$ cat config.mk
export PLATFORM = asap7
export DESIGN_NAME = instr_loader
export DESIGN_NICKNAME = d
export VERILOG_FILES = /design/src/rtl/mips_pkg.sv /design/src/rtl/byte_packer.sv /design/src/rtl/instr_loader.sv
export SDC_FILE = /design/constraint.sdc
export NUM_CORES = 1
export LEC_CHECK = 0
export BUFFER_PORTS_ARGS = -buffer_cell BUFx4_ASAP7_75t_R
export CORE_ASPECT_RATIO = 0.9
export CORE_MARGIN = 1.2
export CORE_UTILIZATION = 40
export CORNER = WC
export DETAILED_ROUTE_END_ITERATION = 12
export GPL_ROUTABILITY_DRIVEN = 0
export HOLD_SLACK_MARGIN = 15.0
export MAX_ROUTING_LAYER = M5
export PLACE_DENSITY = 0.65
export SYNTH_ARGS = -nofsm -noshare
export SYNTH_HDL_FRONTEND = slang
export SYNTH_SLANG_ARGS = --single-unit
$ cat constraint.sdc
# times in ps, capacitances in fF
create_clock -name i_clock -period 990 [get_ports i_clock]
set_clock_uncertainty 10 [all_clocks]
set_input_delay 247.5 -clock i_clock [delete_from_list [all_inputs] [get_ports i_clock]]
set_output_delay 247.5 -clock i_clock [all_outputs]
set_load 2 [all_outputs]
$ cat src/rtl/mips_pkg.sv
// mips_pkg: shared loader state encoding and instruction-format constants
package mips_pkg;
  localparam int INSTR_BYTES = 4;
  localparam logic [31:0] HALT_WORD_DEFAULT = 32'hFFFF_FFFF;
  typedef enum logic [1:0] {
    IDLE  = 2'd0,
    RECV  = 2'd1,
    DONE  = 2'd2,
    ERROR = 2'd3
  } loader_state_t;
endpackage

$ cat src/rtl/byte_packer.sv
// byte_packer: big-endian packing of a byte stream into words, completion flagged with the 4th byte
module byte_packer
  import mips_pkg::*;
(
  input  logic                     i_clock,
  input  logic                     i_reset,
  input  logic                     clear,
  input  logic                     accept,
  input  logic [7:0]               data,
  output logic [8*INSTR_BYTES-1:0] word,
  output logic                     word_valid
);
  logic [1:0]                     cnt;
  logic [8*(INSTR_BYTES-1)-1:0]   sr;
  // The 4th byte is merged combinationally so the word can be registered on the edge that accepts it
  assign word       = {sr, data};
  assign word_valid = accept && cnt == 2'd3;
  always_ff @(posedge i_clock or negedge i_reset) begin
    if (!i_reset) begin
      cnt <= 2'd0;
      sr  <= '0;
    end else if (clear) begin
      cnt <= 2'd0;
    end else if (accept) begin
      cnt <= cnt + 2'd1;
      sr  <= {sr[8*(INSTR_BYTES-2)-1:0], data};
    end
  end
endmodule

$ cat src/rtl/instr_loader.sv
// instr_loader: loads instruction memory from a serial byte stream until HALT or overflow
module instr_loader
  import mips_pkg::*;
#(
  parameter int                    DATA_WIDTH = 32,
  parameter int                    MEM_DEPTH  = 64,
  parameter logic [DATA_WIDTH-1:0] HALT_WORD  = HALT_WORD_DEFAULT
) (
  input  logic                           i_clock,
  input  logic                           i_reset,
  input  logic                           i_start,
  input  logic [7:0]                     i_rx_data,
  input  logic                           i_rx_valid,
  output logic [DATA_WIDTH-1:0]          o_instruccion,
  output logic [DATA_WIDTH-1:0]          o_address,
  output logic                           o_loading,
  output logic                           o_busy,
  output logic                           o_done,
  output logic                           o_error,
  output logic [$clog2(MEM_DEPTH+1)-1:0] o_word_count
);
  localparam int CW = $clog2(MEM_DEPTH+1);
  loader_state_t         state, next;
  logic                  start, accept, word_valid, full, write;
  logic [DATA_WIDTH-1:0] word, addr;
  assign start  = i_start && state != RECV;
  assign accept = i_rx_valid && state == RECV;
  assign full   = o_word_count == CW'(MEM_DEPTH);
  assign write  = word_valid && !full;
  byte_packer u_packer (
    .i_clock   (i_clock),
    .i_reset   (i_reset),
    .clear     (start),
    .accept    (accept),
    .data      (i_rx_data),
    .word      (word),
    .word_valid(word_valid)
  );
  always_comb begin
    next = state;
    if (start) next = RECV;
    else if (word_valid) next = full ? ERROR : (word == HALT_WORD ? DONE : RECV);
  end
  always_ff @(posedge i_clock or negedge i_reset) begin
    if (!i_reset) state <= IDLE;
    else state <= next;
  end
  // Count and address advance while the strobe is out, so the strobe carries the pre-increment address
  always_ff @(posedge i_clock or negedge i_reset) begin
    if (!i_reset) begin
      o_loading     <= 1'b0;
      o_instruccion <= '0;
      o_address     <= '0;
      o_busy        <= 1'b0;
      o_done        <= 1'b0;
      o_error       <= 1'b0;
      o_word_count  <= '0;
      addr          <= '0;
    end else begin
      o_loading <= write;
      o_busy    <= next == RECV;
      o_done    <= next == DONE;
      o_error   <= next == ERROR;
      if (write) begin
        o_instruccion <= word;
        o_address     <= addr;
      end
      if (start) begin
        addr         <= '0;
        o_word_count <= '0;
      end else if (o_loading) begin
        addr         <= addr + DATA_WIDTH'(INSTR_BYTES);
        o_word_count <= o_word_count + CW'(1);
      end
    end
  end
endmodule

==> results of run 1 <==
==> cell usage in the layout (no fill, tap or decap), types with 21 or more instances in the layout <==
cell type,instances
OR3x1,22
NAND2x1,70
TIEHIx1,131
BUFx4,84
AND2x2,35
BUFx10,21
OA21x2,53
AND3x1,28
INVx1,78
DFFASRHQNx1,131
==> routing by layer <==
| layer | track usage, % | wire length [um] | vias to the layer above |
|---|---|---|---|
| M1 | - | - | 2104 |
| M2 | 15.7 | 650 | 3112 |
| M3 | 13.3 | 778 | 250 |
| M4 | 2.76 | 122 | 54 |
| M5 | 1.66 | 48 | 0 |
| M6 | - | 0 | 0 |
| M7 | - | 0 | - |
==> flip-flops by register name, indices dropped and copies added (netlist names) <==
signal         flops
addr              30
o_address         30
o_busy             1
o_done             1
o_error            1
o_instruccion     32
o_loading          1
o_word_count       7
state              2
u_packer.cnt       2
u_packer.sr       24
==> Yosys cell counts (2+ instances only) <==
master / n
AND2x2: 35
AND3x1: 28
AND4x1: 4
AO21x1: 17
AOI21x1: 20
BUFx2: 28
BUFx6f: 2
DFFASRHQNx1: 131
INVx1: 79
NAND2x1: 70
NOR2x1: 9
OA211x2: 3
OA21x2: 53
OAI21x1: 14
OR2x2: 11
OR3x1: 22
OR4x1: 11
OR4x2: 5
OR5x1: 5
OR5x2: 2
XNOR2x2: 3
XOR2x2: 5
==> cell families (layout without fill, tap and decap cells) <==
group | count (synthesis) | in the layout
compound gates | 109 | 109
flops | 131 | 131
other cells | 2 | 133
simple gates | 205 | 205
xor+xnor | 8 | 8
buf+inv | 110 | 199
==> metrics by stage <==
step / cells / area (um2) / total power [W] / utilization, %
final: 887 / 108 / 0.000489 / 50.5
after CTS: 887 / 108 / 0.000493 / 50.5
after detailed placement: 856 / 103 / 0.000367 / 48.0
after global routing: 887 / 108 / 0.000507 / 50.5
after floorplan: 696 / 92.9 / 0.000297 / -
after global placement: 856 / 103 / 0.000365 / 48.0
==> final cells by class <==
type | instances | area share [%]
Sequential cell | 131 | 46.1
Multi-Input combinational cell | 322 | 29.3
Clock buffer | 25 | 4.37
Timing Repair Buffer | 89 | 8.42
Clock inverter | 6 | 0.433
Tie cell | 133 | 5.40
Tap cell | 102 | 2.76
Inverter | 79 | 3.25
==> worst paths after layout <==
| path | to | slack [ps] | cells past startpoint |
|---|---|---|---|
| max in group asynchronous | addr[27] | 610 | 2 |
| min reg2reg | o_address[31] | 77 | 1 |
| max | o_instruccion[26] | 338 | 7 |
| min | o_address[31] | 77 | 1 |
| max reg2reg | o_instruccion[23] | 379 | 7 |
| min in group asynchronous | o_instruccion[23] | 137 | 1 |
==> report_power, final <==
group | leakage [nW] | total, W | internal [W] | switching, W
logic | 626 | 0.000180 | 0.0000980 | 0.0000812
clock network | 103 | 0.000126 | 0.0000782 | 0.0000477
registers | 304 | 0.000183 | 0.000163 | 0.0000199
total | 1030 | 0.000489 | 0.000339 | 0.000149
==> results.py, run 1 <==
metrics = {
    "sta": {
        "max_freq_mhz": 1530,
        "period_needed_ps": 652,
        "fin_crit_sh_pct": 65.9,
        "finalWorstSetupSlack_ps": 338,
        "slew_headroom_pct": 17.3,
        "setup_viol": 0,
        "fin_setup_tns_ps": 0,
        "whs_ps": 77.4,
        "rsz0062_at_grt": "no",
        "tightestPinTransition_ps": 265,
        "maxSlewViolCount": 0,
        "hold_viol": 0,
    },
    "cts": {
        "clock_sinks": 131,
        "cts_repair_resize_count": 0,
        "cts-root-buf": "BUFx4",
        "cts_buffers": 17,
        "cts_tree": "built",
        "post-cts-setup-buffer-count": 0,
        "clock_path_buffers": 2,
        "clk_latency_ps": 122,
        "hold_buffers": 0,
        "clkTransAtPathRegs_ps": 22,
        "h-tree-depth": 4,
    },
    "min_path": {
        "worstHoldStart": "addr[31]",
        "hold_class": "reg2reg",
    },
    "placed_design": {
        "dp_hpwl_um": 1160,
        "port_buffers": 84,
        "place_worst_setup_slack_ps": 225,
    },
    "synthesis": {
        "yosysUniqueCellTypes": 30,
        "yosys.area_share.xor_xnor_pct": 1.47,
        "synth_adder_area_share_pct": 0,
        "synth_area_leader_cell": "DFFASRHQNx1",
        "synth-async-reset-ratio_pct": 100,
        "ys.flop_type": "DFFASRHQNx1",
        "netlist_instances": 565,
        "synth_compound_gate_area_share_pct": 13.4,
        "seq_area_frac_synth_pct": 57.0,
        "synthSimpleGateAreaFrac_pct": 21.3,
        "ys_top_cells_by_area": "DFFASRHQNx1 (57%), NAND2x1 (7.0%), OA21x2 (6.2%)",
        "synth_comb_area_leader": "simple AND/OR/NAND/NOR gates",
        "yosysWarnings": 1,
        "syn-cell-area_um2": 87.1,
        "synth-seq-cells": 131,
        "syn_area_per_cell_um2": 0.154,
        "synth_top_area_share_pct": 57.0,
    },
    "worst_setup_path": {
        "crit_chain": "BUFx4 > INVx1 > OR5x1 > OR2x2 > INVx4 > BUFx2 > OA21x2",
        "cp_top_family": "buffers and inverters",
        "cp_max_fo": 54,
        "critPathMaxStageDelay_ps": 104,
        "slowest_stage": "BUFx2",
        "r2r_start": "o_word_count[2]",
        "required_ps": 1061,
        "cp-end-kind": "flop",
        "startpoint_type": "primary input",
        "timing.critical_path.buf_inv": 4,
        "path_class": "in2reg",
        "startpoint": "i_rx_valid",
        "arrival_ps": 723,
    },
    "routing": {
        "vias_per_cell": 6.22,
        "post-route-drc-count": 0,
        "first_pass_iters": 4,
        "wl_per_cell_um": 1.80,
        "ant_nets": 0,
        "via_count": 5520,
        "routed_wirelength_um": 1600,
        "detail_route.iter0.violations": 111,
    },
    "finish": {
        "antenna_cells": 0,
        "layout.nets": 785,
        "nFillCells": 1119,
        "syn2layout_area_growth_pct": 23.6,
        "register_area_um2": 49.7,
        "final_layout_size_suffix_gt1_share_pct": 30.8,
        "multiInputGateArea_um2": 31.5,
    },
    "status": {
        "outcome": "completed",
    },
    "flow_run": {
        "cap_violations": 0,
    },
    "die": {
        "die_h_um": 16.4,
        "dieArea_um2": 295,
        "start_util_pct": 40.8,
        "coreArea_um2": 213,
        "die-width_um": 18.0,
        "placementRows": 51,
        "io_pins": 87,
    },
    "grt": {
        "grt_pass1_vias": 5336,
        "grt_start_max_net_pins": 78,
        "grt_pass1_wl_um": 2610,
        "overflow": 0,
        "grt_usage_pct": 8.86,
    },
    "pwr": {
        "powerDensity_mw_per_mm2": 4540,
        "peakVddDrop_uv": 1870,
        "leakage_nw": 1030,
    },
}
Power figures use the tool's default switching activity.
==> inputs of run 2 (changes only) <==
--- a/config.mk
+++ b/config.mk
@@ -5,6 +5,7 @@
 export SDC_FILE = /design/constraint.sdc
 export NUM_CORES = 1
 export LEC_CHECK = 0
+export ABC_AREA = 1
 export BUFFER_PORTS_ARGS = -buffer_cell BUFx4_ASAP7_75t_R
 export CORE_ASPECT_RATIO = 0.9
 export CORE_MARGIN = 1.2
@@ -14,7 +15,7 @@
 export GPL_ROUTABILITY_DRIVEN = 0
 export HOLD_SLACK_MARGIN = 15.0
 export MAX_ROUTING_LAYER = M5
-export PLACE_DENSITY = 0.65
+export PLACE_DENSITY = 0.67
 export SYNTH_ARGS = -nofsm -noshare
 export SYNTH_HDL_FRONTEND = slang
 export SYNTH_SLANG_ARGS = --single-unit
==> constraint.sdc (replaced) <==
# times in ps, capacitances in fF
create_clock -name i_clock -period 535 [get_ports i_clock]
set_clock_uncertainty 10 [all_clocks]
set_input_delay 133.75 -clock i_clock [delete_from_list [all_inputs] [get_ports i_clock]]
set_output_delay 133.75 -clock i_clock [all_outputs]
set_load 2 [all_outputs]
==> results.py, run 2 <==
metrics = {
    "status": {
        "outcome": "completed",
    },
    "cts": {
        "hold_buffers": 0,
        "post-cts-setup-buffer-count": 0,
        "clkTransAtPathRegs_ps": 21,
        "clock_sinks": 131,
        "clk_latency_ps": 122,
        "clock_path_buffers": 2,
        "h-tree-depth": 4,
        "cts_buffers": 17,
        "cts_tree": "built",
        "cts-root-buf": "BUFx4",
    },
    "grt": {
        "overflow": 0,
        "busiest_layer": "M2",
        "grt_pass1_wl_um": 2760,
        "use_m4_pct": 1.92,
        "grtUsagem3_pct": 12.0,
        "grt_start_max_net_pins": 63,
        "grt_pass1_vias": 5491,
        "grt_usage_pct": 8.93,
        "grtUsagem2_pct": 17.6,
    },
    "placed_design": {
        "dp_hpwl_um": 1260,
        "port_buffers": 84,
    },
    "routing": {
        "first_pass_iters": 4,
        "detail_route.iter0.violations": 178,
        "via_count": 5997,
        "ant_nets": 0,
        "vias_per_cell": 6.10,
        "post-route-drc-count": 0,
        "wl_per_cell_um": 1.72,
        "routed_wirelength_um": 1690,
    },
    "die": {
        "dieArea_um2": 312,
        "placementRows": 53,
        "io_pins": 87,
        "coreArea_um2": 230,
        "die_h_um": 16.9,
        "start_util_pct": 40.6,
        "die-width_um": 18.5,
    },
    "worst_setup_path": {
        "required_ps": 391,
        "arrival_ps": 355,
        "timing.critical_path.buf_inv": 2,
        "startpoint_type": "flop",
        "r2r-end": "addr[19]",
        "path_class": "reg2out",
        "cp_max_fo": 7,
        "ff2ff_setup_slack_ps": 72,
        "ff2ff_path_depth": 8,
        "critPathMaxStageDelay_ps": 131,
        "cp_top_family": "flip-flops",
        "slowest_stage": "DFFASRHQNx1",
        "r2r_start": "addr[8]",
        "cp-end-kind": "output port",
        "crit_chain": "INVx2 > BUFx4",
        "startpoint": "o_loading",
    },
    "sta": {
        "setup_viol": 0,
        "whs_ps": 33.5,
        "fin_setup_tns_ps": 0,
        "maxSlewViolCount": 0,
        "tightestPinTransition_ps": 195,
        "slew_headroom_pct": 39.1,
        "rsz0062_at_grt": "no",
        "max_freq_mhz": 2010,
        "period_needed_ps": 499,
        "hold_viol": 0,
        "fin_crit_sh_pct": 93.2,
    },
    "synthesis": {
        "synth_top_area_share_pct": 53.3,
        "synth_area_leader_cell": "DFFASRHQNx1",
        "yosysWarnings": 1,
        "yosysUniqueCellTypes": 31,
        "synth-seq-cells": 131,
        "ys_top_cells_by_area": "DFFASRHQNx1 (53%), NOR2x1 (11%), AO21x1 (7.4%)",
        "synth_common_cells": "DFFASRHQNx1 (131), NOR2x1 (115), INVx1 (109)",
        "netlist_instances": 642,
        "ys.flop_type": "DFFASRHQNx1",
        "syn-cell-area_um2": 93.2,
        "synth-async-reset-ratio_pct": 100,
        "seq_area_frac_synth_pct": 53.3,
        "syn_area_per_cell_um2": 0.145,
        "yosysMostFrequentCell": "DFFASRHQNx1",
    },
    "finish": {
        "layout.nets": 876,
        "final_layout_size_suffix_gt1_share_pct": 21.7,
        "largest_register_ffs": 32,
        "multiInputGateArea_um2": 35.8,
        "nFillCells": 1221,
        "reg.largest.list": "o_instruccion x32, addr x30, o_address x30",
        "max_flop_register": "o_instruccion",
        "antenna_cells": 0,
        "final_cell_mix": "DFFASRHQNx1 (131), TIEHIx1 (131), NOR2x1 (115)",
        "syn2layout_area_growth_pct": 22.8,
        "register_area_um2": 49.7,
    },
    "pwr": {
        "peakVddDrop_uv": 2810,
        "powerDensity_mw_per_mm2": 6620,
        "leakage_nw": 1190,
    },
    "min_path": {
        "hold_class": "in2async",
    },
    "flow_run": {
        "cap_violations": 0,
    },
}
## run 2: cell count changes after synthesis, moves of 20 or more
cell,delta
AO21x1,+62
NOR2x1,+106
INVx1,+30
NAND2x1,-42
OA21x2,-48
OR3x1,-20
AO21x2,+20
## run 2: final cells by class
cell class / count / share of cell area, %
clock inverter: 6 / 0.433
tie: 133 / 5.09
sequential: 131 / 43.4
tap: 106 / 2.70
inverter: 112 / 4.36
multi-input combinational: 369 / 31.3
timing repair buffer: 100 / 8.69
clock buffer: 26 / 4.04
## run 2: what timing repair did
action                                 4_1_cts  5_1_grt
endpoints found under the hold margin        0        0
setup endpoints to repair                    0        1
gates resized for setup                      0        1
## run 2: worst reg2reg max path, stage by stage (launching register included)
cell	delay, ps
DFFASRHQNx1	111
NOR2x1	62
NAND2x1	39
NOR2x1	29
NAND3x1	37
NOR2x1	34
NAND2x1	40
AND2x2	41
AND2x2	29
## run 2: power by group
part	switching, W	internal [W]
registers	0.0000294	0.000258
logic	0.000117	0.000122
clock network	0.0000887	0.000141
total	0.000235	0.000521
## run 2: cells by family after synthesis
logic type / synth area share [%]
buf+inv: 8.20
other cells: 0.0939
flops: 53.3
simple gates: 23.2
compound gates: 15.2
## run 2: metal layers
metal,routed length [um],vias up
M1,-,2321
M2,782,3364
M3,739,244
M4,100,68
M5,68,0
M6,0,0
M7,0,-
## run 2: worst max-delay path by stage
stage,end,slack [ps],cells past startpoint
global placement,addr[19],83,8
global route,o_loading,19,2
detailed placement,addr[19],75,8
CTS,o_loading,3,2
finish,o_loading,36,2
floorplan,o_instruccion[13],98,8
## run 2: metrics by stage
stage	std cells	utilization, %	area [um2]	setup slack [ps]	power, W
global placement	951	47.6	109	82.8	0.000533
floorplan	773	-	98.9	98.0	0.000439
CTS	983	49.8	114	2.82	0.000765
detailed placement	951	47.6	109	74.9	0.000535
global route	983	49.8	114	18.7	0.000787
finish	983	49.8	114	36.3	0.000757
==> inputs of run 3 (changes only) <==
--- a/config.mk
+++ b/config.mk
@@ -6,6 +6,7 @@
 export NUM_CORES = 1
 export LEC_CHECK = 0
 export ABC_AREA = 1
+export ABC_CLOCK_PERIOD_IN_PS = 535
 export BUFFER_PORTS_ARGS = -buffer_cell BUFx4_ASAP7_75t_R
 export CORE_ASPECT_RATIO = 0.9
 export CORE_MARGIN = 1.2
@@ -14,7 +15,6 @@
 export DETAILED_ROUTE_END_ITERATION = 12
 export GPL_ROUTABILITY_DRIVEN = 0
 export HOLD_SLACK_MARGIN = 15.0
-export MAX_ROUTING_LAYER = M5
 export PLACE_DENSITY = 0.67
 export SYNTH_ARGS = -nofsm -noshare
 export SYNTH_HDL_FRONTEND = slang
==> results.py, run 3 (synthesized netlist as in run 2, its figures left out) <==
metrics = {
    "status": {
        "outcome": "completed",
    },
    "cts": {
        "clk_latency_ps": 122,
        "cts_buffers": 17,
        "h-tree-depth": 4,
        "post-cts-setup-buffer-count": 0,
        "clkTransAtPathRegs_ps": 22,
        "cts-root-buf": "BUFx4",
        "clock_path_buffers": 2,
        "clock_sinks": 131,
        "cts_tree": "built",
    },
    "grt": {
        "overflow": 0,
        "busiest_layer": "M2",
        "grtUsagem2_pct": 17.8,
        "grt_pass1_wl_um": 2810,
        "grtUsagem3_pct": 12.2,
        "grt_start_max_net_pins": 54,
        "grt_usage_pct": 6.95,
        "grt_pass1_vias": 5607,
        "use_m4_pct": 2.16,
    },
    "worst_setup_path": {
        "endpoint": "o_loading",
        "cp_max_fo": 7,
        "startpoint": "o_loading",
        "path_class": "reg2out",
        "ff2ff_setup_slack_ps": 73,
        "r2r-end": "addr[19]",
        "r2r_start": "addr[8]",
        "startpoint_type": "flop",
        "arrival_ps": 351,
        "cp-end-kind": "output port",
        "required_ps": 391,
        "ff2ff_path_depth": 8,
    },
    "finish": {
        "max_flop_register": "o_instruccion",
        "layout.nets": 875,
        "final_layout_size_suffix_gt1_share_pct": 21.5,
        "largest_register_ffs": 32,
        "final_cell_mix": "DFFASRHQNx1 (131), TIEHIx1 (131), NOR2x1 (115)",
        "antenna_cells": 0,
        "reg.largest.list": "o_instruccion x32, addr x30, o_address x30",
        "syn2layout_area_growth_pct": 22.8,
    },
    "die": {
        "die-width_um": 18.5,
        "dieArea_um2": 312,
        "placementRows": 53,
        "io_pins": 87,
        "coreArea_um2": 230,
        "die_h_um": 16.9,
        "start_util_pct": 40.6,
    },
    "sta": {
        "rsz0062_at_grt": "no",
        "finalWorstSetupSlack_ps": 40.3,
        "max_freq_mhz": 2020,
        "setup_viol": 0,
        "fin_crit_sh_pct": 92.5,
        "hold_viol": 0,
        "maxSlewViolCount": 0,
        "period_needed_ps": 495,
        "slew_headroom_pct": 45.0,
        "fin_setup_tns_ps": 0,
        "whs_ps": 25.3,
        "tightestPinTransition_ps": 176,
    },
    "routing": {
        "wl_m4_um": 124,
        "wl_per_cell_um": 1.73,
        "m2Wirelength_um": 759,
        "ant_nets": 0,
        "via_count": 6054,
        "first_pass_iters": 4,
        "vias_per_cell": 6.17,
        "route.m3.wl_um": 743,
        "detail_route.iter0.violations": 171,
        "routed_wirelength_um": 1700,
        "post-route-drc-count": 0,
    },
    "placed_design": {
        "port_buffers": 84,
        "place_worst_setup_slack_ps": 78.5,
        "dp_hpwl_um": 1260,
    },
    "pwr": {
        "powerDensity_mw_per_mm2": 6620,
        "p_total_w": 0.000758,
        "peakVddDrop_uv": 2930,
        "leakage_nw": 1200,
    },
    "flow_run": {
        "cap_violations": 0,
    },
    "min_path": {
        "hold_class": "in2async",
    },
}
==> run 3: cell types whose count changed in the layout (fill, tap and decap cells not counted), sizes merged <==
cell  previous run  this run
BUF            126       124
==> run 3: worst min path at each step <==
| stage | cells after the start | to | slack (ps) | startpoint |
|---|---|---|---|---|
| finish | 1 | o_instruccion[21] | 25 | i_reset |
| CTS | 1 | o_instruccion[22] | 28 | i_reset |
| global placement | 1 | o_word_count[1] | 84 | o_word_count[1] |
| floorplan | 1 | o_word_count[1] | 79 | o_word_count[1] |
| global route | 1 | o_instruccion[26] | 25 | i_reset |
| detailed placement | 1 | addr[16] | 84 | addr[16] |
==> run 3: power breakdown <==
group	total, W	switching (W)	internal (W)	leakage (nW)
Combinational	0.000240	0.000117	0.000122	808
Clock	0.000231	0.0000903	0.000140	100
Sequential	0.000288	0.0000291	0.000258	289
==> run 3: what timing repair did <==
action | in CTS | in global routing
gates resized for setup | 0 | 1
hold buffers | 0 | 0
setup endpoints to repair | 0 | 1
==> run 3: metal layers <==
metal,vias up,share of wire (%)
M5,0,4.0
M6,0,0
M4,61,7.3
M3,280,44
M2,3396,45
M7,-,0
M1,2317,-
==> run 3: worst max-delay path, stage by stage (launching register included) <==
cell         delay (ps)
DFFASRHQNx1         131
INVx2                46
BUFx4                52
==> run 3: metrics by stage <==
step | util [%] | cells | instance area [um2]
after floorplan | - | 773 | 98.9
after global placement | 47.6 | 950 | 109
after detailed placement | 47.6 | 950 | 109
after CTS | 49.9 | 981 | 114
after global routing | 49.9 | 981 | 114
final | 49.9 | 981 | 114
==> run 3: layout make-up <==
| class | count | area [um2] |
|---|---|---|
| Inverter | 112 | 4.99 |
| Tap cell | 106 | 3.09 |
| Sequential cell | 131 | 49.7 |
| Fill cell | 1247 | 115 |
| Clock inverter | 6 | 0.496 |
| Tie cell | 133 | 5.82 |
| Multi-Input combinational cell | 369 | 35.8 |
| Clock buffer | 25 | 4.58 |
| Timing Repair Buffer | 99 | 10.0 |
